This design was run with a modified .lib file in place of the original IHP SG13G2 PDK's. Gate delays, capacitances and power were changed (see the excerpt below), so these are not the results of the original IHP SG13G2. The PDK's .lef, .gds and wire RC files are unchanged.

===== src/rtl/map_rom_arbiter_if.sv =====
// Lookup port between the game-logic FSM and map_rom_arbiter.
//   master : game logic -- drives lk_req/lk_x/lk_y, receives the result
//   slave  : arbiter    -- returns lk_ack/lk_data/lk_err/lk_waits
// lk_req is held high until lk_ack. lk_data is valid while lk_ack=1 and is
// held afterwards. lk_err is raised with lk_ack for an out-of-range
// coordinate. lk_waits is a saturating count of the cycles a request waited
// for the ROM.
interface map_rom_arbiter_if #(
  parameter int DATA_W = 4,
  parameter int CNT_W  = 16
);
  logic              lk_req;
  logic [8:0]        lk_x;
  logic [8:0]        lk_y;
  logic              lk_ack;
  logic [DATA_W-1:0] lk_data;
  logic              lk_err;
  logic [CNT_W-1:0]  lk_waits;

  modport master (
    output lk_req, lk_x, lk_y,
    input  lk_ack, lk_data, lk_err, lk_waits
  );

  modport slave (
    input  lk_req, lk_x, lk_y,
    output lk_ack, lk_data, lk_err, lk_waits
  );
endinterface


===== src/rtl/map_rom_arbiter.sv =====
// Shares the single-port map background ROM between two users. The ROM
// registers its address, so its data appears one cycle after the address.
//   - Video pixel fetch. It owns the ROM whenever blank=1 (active display).
//   - Game-logic lookups (tile/collision queries). These are served only
//     while blank=0.
// Ports:
//   vga_clk     pixel clock; all state changes on the rising edge
//   Reset       synchronous, active-high
//   DrawX/DrawY current pixel column/row (0..639 / 0..479)
//   blank       1 = active video, 0 = blanking
//   rom_address ROM address (combinational mux)
//   rom_q       ROM data, one cycle after rom_address
//   pix_index   palette index for video, 2 cycles after DrawX/DrawY
//   pix_valid   pix_index belongs to an active pixel
//   lk          lookup port (slave side of map_rom_arbiter_if)
module map_rom_arbiter #(
  parameter int ADDR_W = 17,
  parameter int DATA_W = 4,
  parameter int MAP_W  = 256,
  parameter int MAP_H  = 256,
  parameter int CNT_W  = 16
) (
  input  logic              vga_clk,
  input  logic              Reset,
  input  logic [9:0]        DrawX,
  input  logic [9:0]        DrawY,
  input  logic              blank,
  output logic [ADDR_W-1:0] rom_address,
  input  logic [DATA_W-1:0] rom_q,
  output logic [DATA_W-1:0] pix_index,
  output logic              pix_valid,
  map_rom_arbiter_if.slave  lk
);

  localparam logic [1:0] IDLE    = 2'd0;
  localparam logic [1:0] ISSUE   = 2'd1;
  localparam logic [1:0] CAPTURE = 2'd2;
  localparam logic [1:0] ACK     = 2'd3;

  localparam logic [19:0] MAP_W_20 = 20'(MAP_W);
  localparam logic [19:0] MAP_H_20 = 20'(MAP_H);

  logic [1:0]        state;
  logic              blank_d1;
  logic [DATA_W-1:0] data_q;
  logic              err_q;
  logic [CNT_W-1:0]  waits_q;

  logic [19:0]       vx;
  logic [19:0]       vy;
  logic [ADDR_W-1:0] vaddr;
  logic [ADDR_W-1:0] laddr;
  logic              out_of_range;

  // Scale the 640x480 screen onto the map, truncating. With 20-bit
  // intermediates the products (at most 639*256) cannot overflow.
  always_comb begin
    vx           = ({10'd0, DrawX} * MAP_W_20) / 20'd640;
    vy           = ({10'd0, DrawY} * MAP_H_20) / 20'd480;
    vaddr        = ADDR_W'(vx + vy * MAP_W_20);
    laddr        = ADDR_W'({11'd0, lk.lk_y} * MAP_W_20 + {11'd0, lk.lk_x});
    out_of_range = ({11'd0, lk.lk_x} >= MAP_W_20) || ({11'd0, lk.lk_y} >= MAP_H_20);
  end

  // Video wins whenever blank=1. That includes a blank that rises during
  // ISSUE, so the display never fetches from a lookup address.
  assign rom_address = (state == ISSUE && !blank) ? laddr : vaddr;

  assign lk.lk_ack   = (state == ACK);
  assign lk.lk_data  = data_q;
  assign lk.lk_err   = err_q;
  assign lk.lk_waits = waits_q;

  // NOTE: all state below uses non-blocking assignments. Every register then
  // samples pre-edge values, and the result does not depend on the order of
  // the statements.
  always_ff @(posedge vga_clk) begin
    if (Reset) begin
      state     <= IDLE;
      blank_d1  <= 1'b0;
      pix_index <= '0;
      pix_valid <= 1'b0;
      data_q    <= '0;
      err_q     <= 1'b0;
      waits_q   <= '0;
    end else begin
      // The address goes out in cycle 0 and rom_q is valid in cycle 1. It is
      // registered here, so pix_index/pix_valid line up with the blank that
      // came with the address two cycles earlier.
      blank_d1  <= blank;
      pix_valid <= blank_d1;
      pix_index <= blank_d1 ? rom_q : '0;

      case (state)
        IDLE: begin
          if (lk.lk_req) begin
            if (out_of_range) begin
              // Answer at once and never touch the ROM.
              data_q <= '0;
              err_q  <= 1'b1;
              state  <= ACK;
            end else if (!blank) begin
              state <= ISSUE;
            end else if (waits_q != '1) begin
              waits_q <= waits_q + 1'b1;
            end
          end
        end
        // Once issued, the lookup completes even if lk_req drops. A blank that
        // rises in this cycle takes the ROM back, and the request is retried
        // from IDLE.
        ISSUE:   state <= blank ? IDLE : CAPTURE;
        CAPTURE: begin
          data_q <= rom_q;
          err_q  <= 1'b0;
          state  <= ACK;
        end
        ACK:     state <= IDLE;
        default: state <= IDLE;
      endcase
    end
  end

endmodule

===== src/flat_wrapper.sv =====
// flat-port wrapper written by rule: the top's interface ports become plain ports
module map_rom_arbiter_flat 
#(
  parameter int ADDR_W = 17,
  parameter int DATA_W = 4,
  parameter int MAP_W  = 256,
  parameter int MAP_H  = 256,
  parameter int CNT_W  = 16
)
  (vga_clk, Reset, DrawX, DrawY, blank, rom_address, rom_q, pix_index, pix_valid, lk_lk_req, lk_lk_x, lk_lk_y, lk_lk_ack, lk_lk_data, lk_lk_err, lk_lk_waits);
  map_rom_arbiter_if #(.DATA_W(DATA_W), .CNT_W(CNT_W)) lk_i ();
  input  logic vga_clk;
  input  logic Reset;
  input  logic [9:0] DrawX;
  input  logic [9:0] DrawY;
  input  logic blank;
  output logic [ADDR_W-1:0] rom_address;
  input  logic [DATA_W-1:0] rom_q;
  output logic [DATA_W-1:0] pix_index;
  output logic pix_valid;
  input wire logic [$bits(lk_i.lk_req)-1:0] lk_lk_req;
  input wire logic [$bits(lk_i.lk_x)-1:0] lk_lk_x;
  input wire logic [$bits(lk_i.lk_y)-1:0] lk_lk_y;
  output wire logic [$bits(lk_i.lk_ack)-1:0] lk_lk_ack;
  output wire logic [$bits(lk_i.lk_data)-1:0] lk_lk_data;
  output wire logic [$bits(lk_i.lk_err)-1:0] lk_lk_err;
  output wire logic [$bits(lk_i.lk_waits)-1:0] lk_lk_waits;
  assign lk_i.lk_req = lk_lk_req;
  assign lk_i.lk_x = lk_lk_x;
  assign lk_i.lk_y = lk_lk_y;
  assign lk_lk_ack = lk_i.lk_ack;
  assign lk_lk_data = lk_i.lk_data;
  assign lk_lk_err = lk_i.lk_err;
  assign lk_lk_waits = lk_i.lk_waits;
  map_rom_arbiter #(.ADDR_W(ADDR_W), .DATA_W(DATA_W), .MAP_W(MAP_W), .MAP_H(MAP_H), .CNT_W(CNT_W)) u_core (.vga_clk(vga_clk), .Reset(Reset), .DrawX(DrawX), .DrawY(DrawY), .blank(blank), .rom_address(rom_address), .rom_q(rom_q), .pix_index(pix_index), .pix_valid(pix_valid), .lk(lk_i));
endmodule

===== config.mk =====
export PLATFORM = ihp-sg13g2
export DESIGN_NAME = map_rom_arbiter_flat
export DESIGN_NICKNAME = d
export VERILOG_FILES = /design/src/rtl/map_rom_arbiter_if.sv /design/src/rtl/map_rom_arbiter.sv /design/src/flat_wrapper.sv
export SDC_FILE = /design/constraint.sdc
export NUM_CORES = 1
export LEC_CHECK = 0
export BUFFER_PORTS_ARGS = -buffer_cell sg13g2_buf_1
export CORE_MARGIN = 20
export CORE_UTILIZATION = 30
export CTS_BUF_LIST = sg13g2_buf_8
export DETAILED_ROUTE_END_ITERATION = 7
export LIB_FILES = /design/modified/sg13g2_stdcell_typ_1p20V_25C.lib
export SETUP_SLACK_MARGIN = 0.2
export SYNTH_ARGS = -nofsm -noshare
export SYNTH_HDL_FRONTEND = slang
export SYNTH_SLANG_ARGS = --single-unit
export TNS_END_PERCENT = 5

===== constraint.sdc =====
create_clock -name vga_clk -period 5.4 [get_ports vga_clk]
set_input_delay 0.81 -clock vga_clk [delete_from_list [all_inputs] [get_ports vga_clk]]
set_output_delay 0.81 -clock vga_clk [all_outputs]
set_load 0.02 [all_outputs]

===== ihp-sg13g2_excerpts/config.mk =====
# Excerpt of ihp-sg13g2/config.mk
# A value set with ?= is a default, which the design's own settings replace.
export DONT_USE_CELLS += \
sg13g2_lgcp_1 \
sg13g2_sighold \
sg13g2_slgcp_1 \
sg13g2_dfrbp_2
export IO_PLACER_V ?= Metal2
export IO_PLACER_H ?= Metal3
export CORE_MARGIN ?= 17.5
export PLACE_DENSITY ?= 0.65
export MIN_ROUTING_LAYER    ?= Metal2
export MAX_ROUTING_LAYER    ?= Metal5

===== ihp-sg13g2_excerpts/tech.lef =====
# Excerpt of ihp-sg13g2/lef/sg13g2_tech.lef
LAYER Metal1
  TYPE ROUTING ;
  DIRECTION HORIZONTAL ;
  PITCH 0.42 ;
  WIDTH 0.16 ;
END Metal1
LAYER Metal2
  TYPE ROUTING ;
  DIRECTION VERTICAL ;
  PITCH 0.48 ;
  WIDTH 0.20 ;
END Metal2
LAYER Metal3
  TYPE ROUTING ;
  DIRECTION HORIZONTAL ;
  PITCH 0.42 ;
  WIDTH 0.20 ;
END Metal3
LAYER Metal4
  TYPE ROUTING ;
  DIRECTION VERTICAL ;
  PITCH 0.48 ;
  WIDTH 0.20 ;
END Metal4
LAYER Metal5
  TYPE ROUTING ;
  DIRECTION HORIZONTAL ;
  PITCH 0.42 ;
  WIDTH 0.20 ;
END Metal5
# Excerpt of ihp-sg13g2/lef/sg13g2_stdcell.lef
SITE CoreSite
  CLASS CORE ;
  SIZE 0.48 BY 3.78 ;
END CoreSite

===== ihp-sg13g2_excerpts/setRC.tcl =====
# Excerpt of ihp-sg13g2/setRC.tcl
# Resistance in kohm and capacitance in pF, per um of wire. Final timing uses extracted values instead.
set_layer_rc -layer Metal2 -resistance 2.53519E-03 -capacitance 1.69121E-04
set_layer_rc -layer Metal3 -resistance 1.54329E-03 -capacitance 1.82832E-04
set_layer_rc -layer Metal4 -resistance 6.31424E-04 -capacitance 1.66454E-04
set_layer_rc -layer Metal5 -resistance 6.84051E-04 -capacitance 8.57431E-05
set_wire_rc -signal -resistance 2.07259E-03 -capacitance 1.73072E-04
set_wire_rc -clock -resistance 2.48603E-03 -capacitance 1.44812E-04

===== ihp-sg13g2_excerpts/modified/cells.lib =====
/* modified .lib (not the original values) */
/* Excerpt of the modified library that the flow read. Cells: for some kinds of gate, the type with
   the most total area after synthesis of the first run. It also covers part of the worst setup path
   after layout of the first run. Delay tables are given for some arcs of that path, cut to the rows
   and columns near its slews and loads. Of an arc's conditions, only those that set its delay on
   the path are kept. Further tables are examples, with their first few index points only.
   Everything else is left out. */
/* /design/modified/sg13g2_stdcell_typ_1p20V_25C.lib (modified) */
library (sg13g2_stdcell_typ_1p20V_25C) {
  delay_model : table_lookup;
  capacitive_load_unit (1,pf);
  leakage_power_unit : "1pW";
  time_unit : "1ns";
  voltage_unit : "1V";
  nom_voltage : 1.2;
  power_lut_template (POWER_7x7ds1) {
    variable_1 : input_transition_time;
    variable_2 : total_output_net_capacitance;
  }
  lu_table_template (TIMING_DELAY_7x7ds1) {
    variable_1 : input_net_transition;
    variable_2 : total_output_net_capacitance;
  }
  power_lut_template (passive_POWER_7x1ds1) {
    variable_1 : input_transition_time;
  }
  cell (sg13g2_a221oi_1) {
    area : 14.5152;
    cell_leakage_power : 134.178;
    pin (Y) {
      direction : "output";
      function : "!((A1*A2)+(B1*B2)+C1)";
      max_capacitance : 0.3;
      timing () {
        related_pin : "B2";
        timing_sense : negative_unate;
        timing_type : combinational;
        when : "(A1 * !A2 * B1 * !C1)";
        cell_rise (TIMING_DELAY_7x7ds1) {
          index_1 ("0.0966, 0.174, 0.3294");
          index_2 ("0.001, 0.0234, 0.039");
          values ( \
            "0.0831229, 0.20593, 0.289857", \
            "0.0960683, 0.222248, 0.306277", \
            "0.115936, 0.253753, 0.339325" \
          );
        }
      }
    }
    pin (A1) {
      direction : "input";
      capacitance : 0.00293688;
    }
    pin (A2) {
      direction : "input";
      capacitance : 0.00297245;
    }
    pin (B1) {
      direction : "input";
      capacitance : 0.00289528;
    }
    pin (B2) {
      direction : "input";
      capacitance : 0.00299038;
    }
    pin (C1) {
      direction : "input";
      capacitance : 0.00282734;
    }
  }
  cell (sg13g2_and2_1) {
    area : 9.072;
    cell_leakage_power : 85.3182;
    pin (X) {
      direction : "output";
      function : "(A*B)";
      max_capacitance : 0.3;
      timing () {
        related_pin : "A";
        timing_sense : positive_unate;
        timing_type : combinational;
        cell_rise (TIMING_DELAY_7x7ds1) {
          index_1 ("0.0186, 0.0966");
          index_2 ("0.001, 0.0234");
          values ( \
            "0.0457453, 0.0932066", \
            "0.0679562, 0.116089" \
          );
        }
      }
    }
    pin (A) {
      direction : "input";
      capacitance : 0.00289852;
    }
    pin (B) {
      direction : "input";
      capacitance : 0.00289118;
    }
  }
  cell (sg13g2_buf_1) {
    area : 7.2576;
    cell_leakage_power : 83.8409;
    pin (X) {
      direction : "output";
      function : "A";
      max_capacitance : 0.3;
      timing () {
        related_pin : "A";
        timing_sense : positive_unate;
        timing_type : combinational;
        cell_rise (TIMING_DELAY_7x7ds1) {
          index_1 ("0.0186, 0.0966, 0.174, 0.3294");
          index_2 ("0.001, 0.0234, 0.039, 0.0648");
          values ( \
            "0.0422458, 0.0980178, 0.135057, 0.196196", \
            "0.0705282, 0.126844, 0.163944, 0.224986", \
            "0.0882198, 0.145162, 0.182192, 0.243337", \
            "0.112972, 0.172298, 0.209258, 0.270127" \
          );
        }
      }
    }
    pin (A) {
      direction : "input";
      capacitance : 0.00210495;
    }
  }
  cell (sg13g2_dfrbpq_1) {
    area : 48.9888;
    cell_leakage_power : 316.52;
    pin (Q) {
      direction : "output";
      function : "IQ";
      max_capacitance : 0.3;
      timing () {
        related_pin : "CLK";
        timing_sense : non_unate;
        timing_type : rising_edge;
        cell_rise (TIMING_DELAY_7x7ds1) {
          index_1 ("0.0186, 0.0966");
          index_2 ("0.001, 0.0234");
          values ( \
            "0.157875, 0.223772", \
            "0.195822, 0.262299" \
          );
        }
      }
    }
    pin (CLK) {
      direction : "input";
      capacitance : 0.00290816;
      internal_power () {
        rise_power (passive_POWER_7x1ds1) {
          index_1 ("0.0186, 0.0966, 0.174");
          values ( \
            "0.0133666, 0.0128992, 0.0129311" \
          );
        }
      }
    }
    pin (D) {
      direction : "input";
      capacitance : 0.0014906;
    }
    pin (RESET_B) {
      direction : "input";
      capacitance : 0.00534099;
    }
    ff (IQ,IQN) {
      clear : "RESET_B'";
      clocked_on : "CLK";
      next_state : "D";
    }
  }
  cell (sg13g2_inv_1) {
    area : 5.4432;
    cell_leakage_power : 46.6224;
    pin (Y) {
      direction : "output";
      function : "!(A)";
      max_capacitance : 0.3;
      timing () {
        related_pin : "A";
        timing_sense : negative_unate;
        timing_type : combinational;
        cell_rise (TIMING_DELAY_7x7ds1) {
          index_1 ("0.0186, 0.0966");
          index_2 ("0.001, 0.0234");
          values ( \
            "0.0146009, 0.0602768", \
            "0.0282817, 0.0904391" \
          );
        }
      }
    }
    pin (A) {
      direction : "input";
      capacitance : 0.00358431;
    }
  }
  cell (sg13g2_mux2_1) {
    area : 18.144;
    cell_leakage_power : 169.974;
    pin (X) {
      direction : "output";
      function : "(!S*A0)+(S*A1)";
      max_capacitance : 0.3;
      timing () {
        related_pin : "S";
        timing_sense : negative_unate;
        timing_type : combinational;
        when : "(A0 * !A1)";
        cell_fall (TIMING_DELAY_7x7ds1) {
          index_1 ("0.0966, 0.174, 0.3294, 0.6408");
          index_2 ("0.001, 0.0234");
          values ( \
            "0.141033, 0.195158", \
            "0.158478, 0.212505", \
            "0.183501, 0.237606", \
            "0.220102, 0.274226" \
          );
        }
      }
    }
    pin (A0) {
      direction : "input";
      capacitance : 0.00394838;
    }
    pin (A1) {
      direction : "input";
      capacitance : 0.00409615;
    }
    pin (S) {
      direction : "input";
      capacitance : 0.00717144;
    }
  }
  cell (sg13g2_nand2_1) {
    area : 7.2576;
    cell_leakage_power : 53.6221;
    pin (Y) {
      direction : "output";
      function : "!(A*B)";
      max_capacitance : 0.3;
    }
    pin (A) {
      direction : "input";
      capacitance : 0.00285707;
    }
    pin (B) {
      direction : "input";
      capacitance : 0.00294834;
    }
  }
  cell (sg13g2_nand4_1) {
    area : 10.8864;
    pin (Y) {
      direction : "output";
      function : "!(A*B*C*D)";
      max_capacitance : 0.3;
      timing () {
        related_pin : "C";
        timing_sense : negative_unate;
        timing_type : combinational;
        cell_fall (TIMING_DELAY_7x7ds1) {
          index_1 ("0.0966, 0.174");
          index_2 ("0.001, 0.0234");
          values ( \
            "0.118469, 0.324425", \
            "0.138722, 0.353882" \
          );
        }
      }
    }
    pin (A) {
      direction : "input";
      capacitance : 0.00284232;
    }
    pin (B) {
      direction : "input";
      capacitance : 0.00298024;
    }
    pin (C) {
      direction : "input";
      capacitance : 0.00299878;
    }
    pin (D) {
      direction : "input";
      capacitance : 0.00296935;
    }
  }
  cell (sg13g2_nor2_1) {
    area : 7.2576;
    cell_leakage_power : 93.7036;
    pin (Y) {
      direction : "output";
      function : "!(A+B)";
      max_capacitance : 0.3;
      internal_power () {
        related_pin : "B";
        rise_power (POWER_7x7ds1) {
          index_1 ("0.0186, 0.0966");
          index_2 ("0.001, 0.0234");
          values ( \
            "0.00193233, 0.00229375", \
            "0.00186016, 0.00207464" \
          );
        }
      }
    }
    pin (A) {
      direction : "input";
      capacitance : 0.0040441;
    }
    pin (B) {
      direction : "input";
      capacitance : 0.00388235;
    }
  }
  cell (sg13g2_nor4_1) {
    area : 10.8864;
    pin (Y) {
      direction : "output";
      function : "!(A+B+C+D)";
      max_capacitance : 0.3;
      timing () {
        related_pin : "C";
        timing_sense : negative_unate;
        timing_type : combinational;
        cell_rise (TIMING_DELAY_7x7ds1) {
          index_1 ("0.0186, 0.0966, 0.174");
          index_2 ("0.001, 0.0234, 0.039");
          values ( \
            "0.0732235, 0.273411, 0.410895", \
            "0.0911745, 0.29279, 0.430751", \
            "0.10391, 0.311151, 0.449218" \
          );
        }
      }
    }
    pin (A) {
      direction : "input";
      capacitance : 0.00397238;
    }
    pin (B) {
      direction : "input";
      capacitance : 0.00399399;
    }
    pin (C) {
      direction : "input";
      capacitance : 0.0039532;
    }
    pin (D) {
      direction : "input";
      capacitance : 0.00376734;
    }
  }
  cell (sg13g2_o21ai_1) {
    area : 9.072;
    cell_leakage_power : 124.107;
    pin (Y) {
      direction : "output";
      function : "!((A1+A2)*B1)";
      max_capacitance : 0.3;
      timing () {
        related_pin : "A1";
        timing_sense : negative_unate;
        timing_type : combinational;
        cell_rise (TIMING_DELAY_7x7ds1) {
          index_1 ("0.0186, 0.0966, 0.174");
          index_2 ("0.001, 0.0234, 0.039");
          values ( \
            "0.0641678, 0.214682, 0.317745", \
            "0.0915344, 0.245791, 0.349125", \
            "0.109329, 0.272414, 0.376127" \
          );
        }
      }
      internal_power () {
        related_pin : "B1";
        rise_power (POWER_7x7ds1) {
          index_1 ("0.0186, 0.0966");
          index_2 ("0.001, 0.0234, 0.039");
          values ( \
            "0.00155353, 0.00202463, 0.00201764", \
            "0.00141284, 0.00180812, 0.00184387" \
          );
        }
      }
    }
    pin (A1) {
      direction : "input";
      capacitance : 0.00414701;
    }
    pin (A2) {
      direction : "input";
      capacitance : 0.00410894;
    }
    pin (B1) {
      direction : "input";
      capacitance : 0.00394784;
    }
  }
  cell (sg13g2_or2_1) {
    area : 9.072;
    cell_leakage_power : 99.9586;
    pin (X) {
      direction : "output";
      function : "(A+B)";
      max_capacitance : 0.3;
      timing () {
        related_pin : "A";
        timing_sense : positive_unate;
        timing_type : combinational;
        cell_rise (TIMING_DELAY_7x7ds1) {
          index_1 ("0.0186, 0.0966, 0.174");
          index_2 ("0.001, 0.0234, 0.039");
          values ( \
            "0.0484754, 0.105213, 0.142566", \
            "0.0804361, 0.137624, 0.175022", \
            "0.101047, 0.158983, 0.196346" \
          );
        }
      }
    }
    pin (A) {
      direction : "input";
      capacitance : 0.00239469;
    }
    pin (B) {
      direction : "input";
      capacitance : 0.00222821;
    }
  }
  cell (sg13g2_tiehi) {
    area : 7.2576;
    cell_leakage_power : 49.3562;
    pin (L_HI) {
      direction : "output";
      function : "1";
    }
  }
  cell (sg13g2_xor2_1) {
    area : 14.5152;
    cell_leakage_power : 142.309;
    pin (X) {
      direction : "output";
      function : "(A^B)";
      max_capacitance : 0.3;
      timing () {
        related_pin : "B";
        timing_sense : non_unate;
        timing_type : combinational;
        cell_fall (TIMING_DELAY_7x7ds1) {
          index_1 ("0.0966, 0.174");
          index_2 ("0.001, 0.0234");
          values ( \
            "0.0718332, 0.184937", \
            "0.0910803, 0.223875" \
          );
        }
      }
    }
    pin (A) {
      direction : "input";
      capacitance : 0.00580272;
    }
    pin (B) {
      direction : "input";
      capacitance : 0.00518697;
    }
  }
}

Results with the modified .lib:
======== Cells and area after synthesis of the first run, for the excerpt's cell types ========
cells by type
  library cell      number  total area (sq um)
  dfrbpq_1          29      1420.7
  o21ai_1           49      444.5
  nor2_1            55      399.2
  nand2_1           48      348.4
  xor2_1            22      319.3
  a221oi_1          18      261.3
  buf_1             34      246.8
  nand4_1           21      228.6
  and2_1            24      217.7
  mux2_1            12      217.7
  inv_1             31      168.7
  nor4_1            9       98.0
  or2_1             8       72.6
  tiehi             1       7.3
  other types (23)  191     2229.3
  all cells         552     6680.0

======== Worst setup path after layout of the first run, arc by arc ========
Loads are pin plus wire capacitance. Wire resistance can move a delay away from a plain table lookup.
start of the path
  kind .................................... input-to-output
  input arrival ........................... 0.8100 ns
arc by arc
  library cell  arc    edge in and out  wire delay to the input (ns)  input slew (ns)  fanout  output load (pF)  arc delay (ns)
  buf_1         A->X   rise->rise       0.0000                        0.0001           7       0.0269            0.0993
  buf_1         A->X   rise->rise       0.0003                        0.0981           8       0.0451            0.1783
  xor2_1        B->X   rise->rise       0.0005                        0.1601           3       0.0117            0.1953
  nand4_1       C->Y   rise->fall       0.0001                        0.1297           2       0.0079            0.1916
  a221oi_1      B2->Y  fall->rise       0.0001                        0.1470           3       0.0151            0.1701
  a21oi_2       B1->Y  rise->fall       0.0002                        0.1525           6       0.0294            0.0653
  xnor2_1       B->Y   fall->rise       0.0006                        0.0717           6       0.0253            0.2264
  nand4_1       D->Y   rise->fall       0.0002                        0.2446           1       0.0038            0.1840
  a22oi_1       B2->Y  fall->rise       0.0000                        0.1424           5       0.0250            0.1498
  xor2_1        B->X   rise->fall       0.0001                        0.1454           3       0.0188            0.1838
  nor4_1        C->Y   fall->rise       0.0002                        0.1492           2       0.0167            0.2438
  mux2_1        S->X   rise->fall       0.0003                        0.2474           1       0.0030            0.1752
  a21oi_1       B1->Y  fall->rise       0.0000                        0.0288           1       0.0079            0.0544
  buf_1         A->X   rise->rise       0.0001                        0.0569           1       0.0233            0.1118
end of the path
  data arrival time ....................... 3.0421 ns
  required time ........................... 4.5900 ns
  slack ................................... 1.5479 ns

Results with the modified .lib:
==> results of run 1 <==
## metrics by stage
| step | util | hold WS [ns] | total power, W | std cells |
|---|---|---|---|---|
| after CTS | 0.349 | 0.281 | 0.000866 | 664 |
| after global routing | 0.349 | 0.293 | 0.000904 | 664 |
| after global placement | 0.338 | 0.271 | 0.000637 | 652 |
| after floorplan | - | 0.263 | 0.000582 | 580 |
| final | 0.349 | 0.276 | 0.000862 | 664 |
| after detailed placement | 0.338 | 0.267 | 0.000637 | 652 |
## cells in the mapped netlist (all sizes together) (16+ instances only)
master  instances  share of area
inv            31          0.025
nor2           55          0.060
xor2           22          0.048
and2           25          0.034
a22oi          16          0.026
nand2          55          0.064
a221oi         18          0.039
nand3          30          0.041
xnor2          19          0.041
buf            47          0.077
a21oi          30          0.042
nand4          21          0.034
o21ai          49          0.067
dfrbpq         29           0.21
nor3           16          0.023
## kinds of logic after synthesis
kind of cell              Yosys count  share of synthesized area
AOI/OAI and AO/OA                 128                      0.203
DFF                                29                      0.213
xor gates and xnor gates           41                     0.0891
muxes                              12                     0.0326
buffers and inverters              78                      0.103
and+or+nand+nor                   263                      0.359
other                               1                    0.00109
## worst paths after layout
kind	from	to	slack [ns]	depth (start not counted)
setup reg to reg	u_core.state[1]	u_core.lk.lk_waits[12]	3.81	9
hold reg to reg	u_core.lk.lk_data[1]	u_core.lk.lk_data[1]	0.28	2
hold / removal	u_core.lk.lk_data[1]	u_core.lk.lk_data[1]	0.28	2
setup / recovery	DrawY[4]	rom_address[16]	1.55	14
## registers in the layout, summed over array words and instances (netlist names)
signal / flops
u_core.lk.lk_waits: 16
u_core.lk.lk_data: 4
u_core.pix_index: 4
u_core.state: 2
u_core.blank_d1: 1
u_core.lk.lk_err: 1
u_core.pix_valid: 1
## cell type report
cell class / count / share of cell area
flip-flops and latches: 29 / 0.190
repair buffers: 119 / 0.116
inverters: 31 / 0.0226
clock inverters: 3 / 0.00219
multi-input cells: 444 / 0.612
clock buffers: 9 / 0.0285
tie cells: 29 / 0.0282
## routing by layer
metal	track usage	wire (um)	up-vias
Metal1	-	-	2143
Metal2	0.138	8150	1789
Metal3	0.0874	6500	54
Metal4	0.000744	252	0
Metal5	0	0	-
## power by group through the flow
stage | logic [W] | clock network (W) | registers, W
3_5_place_dp | 0.000271 | 0 | 0.000366
2_1_floorplan | 0.000216 | 0 | 0.000366
6_report | 0.000272 | 0.000227 | 0.000363
4_1_cts | 0.000272 | 0.000231 | 0.000363
3_3_place_gp | 0.000272 | 0 | 0.000366
5_1_grt | 0.000299 | 0.000241 | 0.000364
## critical path: cells and delay by family
kind                      cells  cell delay, ns
xor gates and xnor gates      3            0.61
and+or+nand+nor               3            0.61
AOI/OAI and AO/OA             4            0.44
buffers and inverters         3            0.39
muxes                         1            0.18
==> flow_metrics.tcl, run 1 <==
set metrics [dict create \
    grt_use_total 0.0551 \
    slowest_stage "nor4_1" \
    setup-tns-final_ns 0 \
    setup_ws_ns 1.55 \
    hold_viol_final 0 \
    wl_um 14900 \
    yosysWarningCount 1 \
    die_area_mm2 0.0358 \
    finClkSkew_ns 0.00204 \
    netSwitchingFraction 0.270 \
    hold_buffers 0 \
    finalMaxSlewViolations 0 \
    drt.antenna.violating_nets 0 \
    grt_antenna_before_repair 0 \
    layout_commonest_cell "buf_1" \
    crit_path_frequent_cell "buf_1" \
    drtPass1Iterations 4 \
    clk_pin_slew_ns 0.02 \
    setup_viol 0 \
    power.internal_w 0.000629 \
    grt_pass1_wl_um 24000 \
    grt_max_degree 9 \
    rows 38 \
    ioPinCount 90 \
    synth_seq_cells 29 \
    leakage_nw 746 \
    cts_setup_buffers 0 \
    rsz0062_at_grt "no" \
    drt_iter0_drc 197 \
    clkPwrFrac 0.263 \
    critPathMaxFanout 8 \
    crit_arrival_ns 3.04 \
    ys.flop_type "dfrbpq_1" \
    die_width_um 189 \
    synth.distinct_cells 37 \
    critPathKind "in -> out" \
    syn-cell-area_mm2 0.00668 \
    powerDensity_mw_per_mm2 116 \
    critical_path_required_ns 4.59 \
    initial_core_util 0.313 \
    wl_per_cell_um 22.4 \
    htree_num_levels 3 \
    hold_path_class "reg -> reg" \
    p_comb_frac 0.315 \
    layout_common_cells "buf_1, nor2_1, o21ai_1, nand2_1, inv_1" \
    multi_input_area_mm2 0.00457 \
    end_kind "output pin" \
    worst_pin_slew_ns 0.605 \
    clock_latency_ns 0.13 \
    area_growth_syn_to_layout_pct 11.7 \
    status "complete, no violations" \
    layout-drive-gt1-share 0.0346 \
    period_minus_slack_ns 3.85 \
    pre_cts_ws_ns 1.61 \
    cts_sinks 29 \
    cts.path.max_buffers 2 \
    die_y_um 189 \
    grt_pass1_vias 4020 \
    design_area_mm2 0.00746 \
    cts_tree "built" \
    drv_fanout 0 \
    dpl_cell_area_mm2 0.00723 \
    diodes 0 \
    ir_drop_v 0.00115 \
    cts-buffers-inserted 9 \
    fillerInstances 1475 \
    tap_cells 0 \
    dp_hpwl_um 12500 \
    overflow 0 \
    avgViaCountPerCell 6.00 \
    nNetsFinal 709 \
    slowest_delay_ns 0.24 \
    coreArea_mm2 0.0214 \
    fmaxAchievable_ghz 0.260 \
    via_count 3986 \
    route.detailed.drc 0 \
    cts_resized 0 \
    regArea_mm2 0.00142 \
    gp_congestion 0.523 \
    startpoint_type "input port" \
    switching_power_w 0.000233 \
    netlist_instances 552 \
    synth-seq-area-share 0.213 \
    slew_headroom 0.759 \
    cp_cell_sequence "buf_1, buf_1, xor2_1, nand4_1, a221oi_1, a21oi_2, xnor2_1, nand4_1, a22oi_1, xor2_1, nor4_1, mux2_1, a21oi_1, buf_1" \
    p_seq_frac 0.421 \
    finalCritPeriodShare 0.713 \
    cap_violations 0 \
    postSynthAreaPerCell_um2 12.1 \
    cts_root_buffer "buf_8" \
    numPortBuffers 89 \
]
No activity file was read; power rests on OpenSTA's default activity.
==> inputs of run 2 (changes only) <==
clock period = 3.68 ns   (was 5.4 ns; I/O delays follow)
Results with the modified .lib:
==> run 2 against run 1 <==
Total power rose by 47%. Sequential power rose by 47%. Clock skew barely moved. Worst hold slack got worse by 0.0092 ns. Die area is the same. Design area up 0.41%. Combinational power is 49% higher. Core utilization rose by 0.14 points. Critical path depth stayed put. Largest power group unchanged. Highest routed layer is now Metal5.
==> flow_metrics.tcl, run 2 (synthesized netlist as in run 1, its figures left out) <==
set metrics [dict create \
    min_path_cells 2 \
    end_kind "output pin" \
    period_minus_slack_ns 3.24 \
    grtUsagemetal2 0.136 \
    setup_viol 0 \
    diodes 0 \
    cts-buffers-inserted 9 \
    critPathMaxFanout 8 \
    ir_drop_v 0.00494 \
    ff2ff_path_depth 9 \
    cts_tree "built" \
    grt_use_total 0.0542 \
    critical_path_required_ns 3.13 \
    layout-drive-gt1-share 0.0359 \
    grt_antenna_before_repair 0 \
    route.detailed.drc 0 \
    hold_viol_final 0 \
    leakage_nw 743 \
    largest_reg_flops 16 \
    overflow 0 \
    finalMaxSlewViolations 0 \
    hold_start "u_core.lk.lk_err" \
    finClkSkew_ns 0.00165 \
    clock_latency_ns 0.13 \
    avgViaCountPerCell 6.01 \
    hold_slack_ns 0.267 \
    finalCritPeriodShare 0.881 \
    setup-tns-final_ns 0 \
    fmaxAchievable_ghz 0.309 \
    tap_cells 0 \
    area_growth_syn_to_layout_pct 12.1 \
    grtUsagemetal3 0.0862 \
    clk_pin_slew_ns 0.02 \
    numPortBuffers 89 \
    fillerInstances 1480 \
    wl_per_cell_um 22.1 \
    worst_pin_slew_ns 0.622 \
    wirelength_metal2_um 7940 \
    worst_r2r_endpoint "u_core.lk.lk_waits[12]" \
    grt_util_metal4 0 \
    drv_fanout 0 \
    die_y_um 189 \
    die_width_um 189 \
    worstHoldEndpoint "u_core.lk.lk_err" \
    wl_metal4_um 382 \
    gp_congestion 0.517 \
    nNetsFinal 713 \
    wl_um 14800 \
    dp_hpwl_um 12300 \
    hold_path_class "reg -> reg" \
    ioPinCount 90 \
    die_area_mm2 0.0358 \
    critPathKind "in -> out" \
    grt.busiest_layer "Metal2" \
    htree_num_levels 3 \
    initial_core_util 0.313 \
    drtPass1Iterations 4 \
    design_area_mm2 0.00749 \
    crit_arrival_ns 2.69 \
    drt_iter0_drc 202 \
    reg2reg_from "u_core.state[1]" \
    powerDensity_mw_per_mm2 170 \
    slew_headroom 0.752 \
    dpl_cell_area_mm2 0.00722 \
    rsz0062_at_grt "no" \
    coreArea_mm2 0.0214 \
    r2r_slack_ns 2.09 \
    routed-wl-metal3_um 6430 \
    cts_sinks 29 \
    layout_commonest_cell "buf_1" \
    cts.path.max_buffers 2 \
    cap_violations 0 \
    layout_common_cells "buf_1, nor2_1, o21ai_1, nand2_1, inv_1" \
    status "complete, no violations" \
    cts_root_buffer "buf_8" \
    fin_util 0.350 \
    drt.antenna.violating_nets 0 \
    grt_max_degree 9 \
    startpoint_type "input port" \
    rows 38 \
    via_count 4015 \
    grt_pass1_wl_um 23600 \
    hold_buffers 0 \
    grt_pass1_vias 3969 \
]
-- run 2: per-stage QoR --
stage / power, W / cells / setup slack [ns]
6_report: 0.00127 / 668 / 0.440
2_1_floorplan: 0.000854 / 580 / 0.954
4_1_cts: 0.00127 / 663 / 0.381
5_1_grt: 0.00134 / 668 / 0.210
3_5_place_dp: 0.000933 / 651 / 0.394
3_3_place_gp: 0.000934 / 651 / 0.361
-- run 2: cell type report --
cell class	count	area [um2]	area share
multi-input cells	444	4570	0.610
flip-flops and latches	29	1420	0.190
repair buffers	123	894	0.119
clock buffers	9	212	0.0283
tie cells	29	210	0.0281
inverters	31	169	0.0225
clock inverters	3	16.3	0.00218
-- run 2: how the worst max path moves through the flow --
stage                            to     start  cells after the start
floorplan           rom_address[16]  DrawY[4]                     14
global placement    rom_address[16]  DrawY[5]                     14
detailed placement  rom_address[16]  DrawY[5]                     14
CTS                 rom_address[16]  DrawY[5]                     14
global route        rom_address[16]  DrawY[5]                     14
finish              rom_address[14]  DrawY[5]                     14
-- run 2: power by group --
group	internal, W	total, W	switching, W
clock	0.000240	0.000334	0.0000931
combinational	0.000158	0.000404	0.000245
sequential	0.000529	0.000533	0.00000377
total	0.000928	0.00127	0.000342
-- run 2: repair_timing --
item | CTS | global route
setup buffers | 0 | 5
resized for setup | 0 | 0
setup endpoints to repair | 0 | 3
-- run 2: critical path, cell delays in order --
cell and delay [ns]:
buf_1 0.12, buf_1 0.18, o21ai_1 0.15, and3_1 0.09, nor4_1 0.18, a21oi_1 0.10
xnor2_1 0.29, o21ai_1 0.17, a22oi_1 0.14, xor2_1 0.18, nor4_2 0.18, mux2_1 0.17
a221oi_1 0.07, buf_1 0.14
-- run 2: routing by layer --
| metal | vias up | share of wire |
|---|---|---|
| Metal1 | 2151 | - |
| Metal2 | 1779 | 0.54 |
| Metal3 | 81 | 0.44 |
| Metal4 | 4 | 0.026 |
| Metal5 | - | 0.00054 |
==> inputs of run 3 (changes only) <==
GPL_TIMING_DRIVEN = 0   (was unset)
Results with the modified .lib:
==> run 3 against run 2 <==
Non-clock buffer count up 29. Global-route usage up 0.34 points. Worst setup slack worse by 0.043 ns. Register-to-register slack worse by 0.10 ns. Critical endpoint is now rom_address[16].
==> flow_metrics.tcl, run 3 (synthesized netlist as in run 1, its figures left out) <==
set metrics [dict create \
    rsz0062_at_grt "no" \
    critPathMaxFanout 8 \
    grtUsagemetal2 0.146 \
    startpoint_type "input port" \
    cts-buffers-inserted 9 \
    layout.cells.non_filler 697 \
    htree_num_levels 3 \
    drv_fanout 0 \
    overflow 0 \
    via_count 4193 \
    layout-drive-gt1-share 0.0531 \
    cp_cell_sequence "buf_8, buf_16, buf_1, xor2_1, nand4_1, a221oi_1, a21oi_2, xnor2_1, nand4_1, a22oi_1, buf_8, xor2_1, nor4_1, mux2_1, a21oi_1, buf_1" \
    layout_commonest_cell "buf_1" \
    setup_viol 0 \
    grt_antenna_before_repair 0 \
    finalMaxSlewViolations 0 \
    p_comb_frac 0.336 \
    rows 38 \
    numPortBuffers 75 \
    diodes 0 \
    ir_drop_v 0.00204 \
    switching_power_w 0.000346 \
    drt.antenna.violating_nets 0 \
    grt_max_degree 9 \
    hold_start "u_core.lk.lk_err" \
    largest_reg_flops 16 \
    die_y_um 189 \
    grt_pass1_wl_um 25100 \
    fmaxAchievable_ghz 0.305 \
    r2r_slack_ns 1.99 \
    gp_congestion 0.518 \
    tap_cells 0 \
    grt.busiest_layer "Metal2" \
    critical_path_required_ns 3.13 \
    netSwitchingFraction 0.266 \
    setup-tns-final_ns 0 \
    crit_arrival_ns 2.73 \
    cap_violations 0 \
    ioPinCount 90 \
    critPathKind "in -> out" \
    clock_latency_ns 0.13 \
    crit_start "DrawY[4]" \
    hold_viol_final 0 \
    cpLargestDelayFamily "simple AND/OR/NAND/NOR gates" \
    finalCritPeriodShare 0.892 \
    avgViaCountPerCell 6.02 \
    powerDensity_mw_per_mm2 165 \
    crit_buf_inv 5 \
    status "complete, no violations" \
    leakage_nw 729 \
    cts_resized 0 \
    initial_core_util 0.313 \
    cts.path.max_buffers 2 \
    grt_util_metal4 0.000620 \
    slowest_stage "nor4_1" \
    die_area_mm2 0.0358 \
    layout_common_cells "buf_1, nor2_1, o21ai_1, nand2_1, inv_1" \
    hold_path_class "reg -> reg" \
    cts_tree "built" \
    die_width_um 189 \
    power.internal_w 0.000953 \
    route.detailed.drc 0 \
    grt_use_total 0.0576 \
    dp_hpwl_um 13100 \
    wl_um 15800 \
    area_growth_syn_to_layout_pct 17.9 \
    dp.cells 680 \
    drt_iter0_drc 298 \
    cts_sinks 29 \
    period_minus_slack_ns 3.28 \
    grtUsagemetal3 0.0903 \
    cts_root_buffer "buf_8" \
    coreArea_mm2 0.0214 \
    slew_headroom 0.872 \
    drtPass1Iterations 4 \
    slowest_delay_ns 0.23 \
    reg2reg_from "u_core.state[1]" \
    nNetsFinal 742 \
    worst_pin_slew_ns 0.320 \
    end_kind "output pin" \
    clk_pin_slew_ns 0.02 \
    hold_buffers 0 \
    hold_slack_ns 0.270 \
    p_seq_frac 0.408 \
    grt_pass1_vias 4112 \
    clkPwrFrac 0.256 \
    wl_per_cell_um 22.6 \
    finClkSkew_ns 0.00137 \
]
[run 3: changes by cell type in the layout (fill, tap and decap cells not counted)]
cell and change:
buf_8 +4, buf_1 +16, buf_4 +4, buf_16 +2, buf_2 +3
[run 3: metrics by stage]
step / setup WS, ns / instance area (um2) / util / total power, W
5_1_grt: 0.212 / 7880 / 0.369 / 0.00137
4_1_cts: 0.388 / 7840 / 0.367 / 0.00130
2_1_floorplan: 0.954 / 6880 / - / 0.000854
3_5_place_dp: 0.401 / 7610 / 0.356 / 0.000964
3_3_place_gp: 0.544 / 7430 / 0.348 / 0.000954
6_report: 0.396 / 7880 / 0.369 / 0.00130
[run 3: tightest hold or removal path, stage by stage, from the launching register on]
cell and delay [ns]:
dfrbpq_1 0.18, a21oi_1 0.03, nor3_1 0.02
[run 3: worst paths after layout]
kind,depth (start not counted),endpoint
worst max-delay path,16,rom_address[16]
worst min-delay path,2,u_core.lk.lk_err
worst max register to register,11,u_core.lk.lk_waits[12]
worst min register to register,2,u_core.lk.lk_err
[run 3: metal layers]
metal	wire [um]	vias up
Metal1	-	2218
Metal2	8260	1865
Metal3	6980	108
Metal4	522	2
Metal5	7	-
[run 3: area by class of cell]
class	instances	area, um2
fill	1452	13500
multi-input combinational	444	4570
sequential	29	1420
timing repair buffer	105	764
buffer	47	517
clock buffer	9	212
tie	29	210
inverter	31	169
clock inverter	3	16.3
[run 3: repair_timing]
action | in CTS | in global routing
setup buffers | 0 | 5
setup endpoints to repair | 0 | 1
endpoints found under the hold margin | 0 | 0
[run 3: power groups by stage]
stage                     logic [W]  clock network, W  registers, W
after detailed placement   0.000429                 0      0.000535
after global routing       0.000478          0.000357      0.000532
after floorplan            0.000316                 0      0.000537
final                      0.000437          0.000333      0.000531
after CTS                  0.000431          0.000341      0.000531
after global placement     0.000420                 0      0.000535
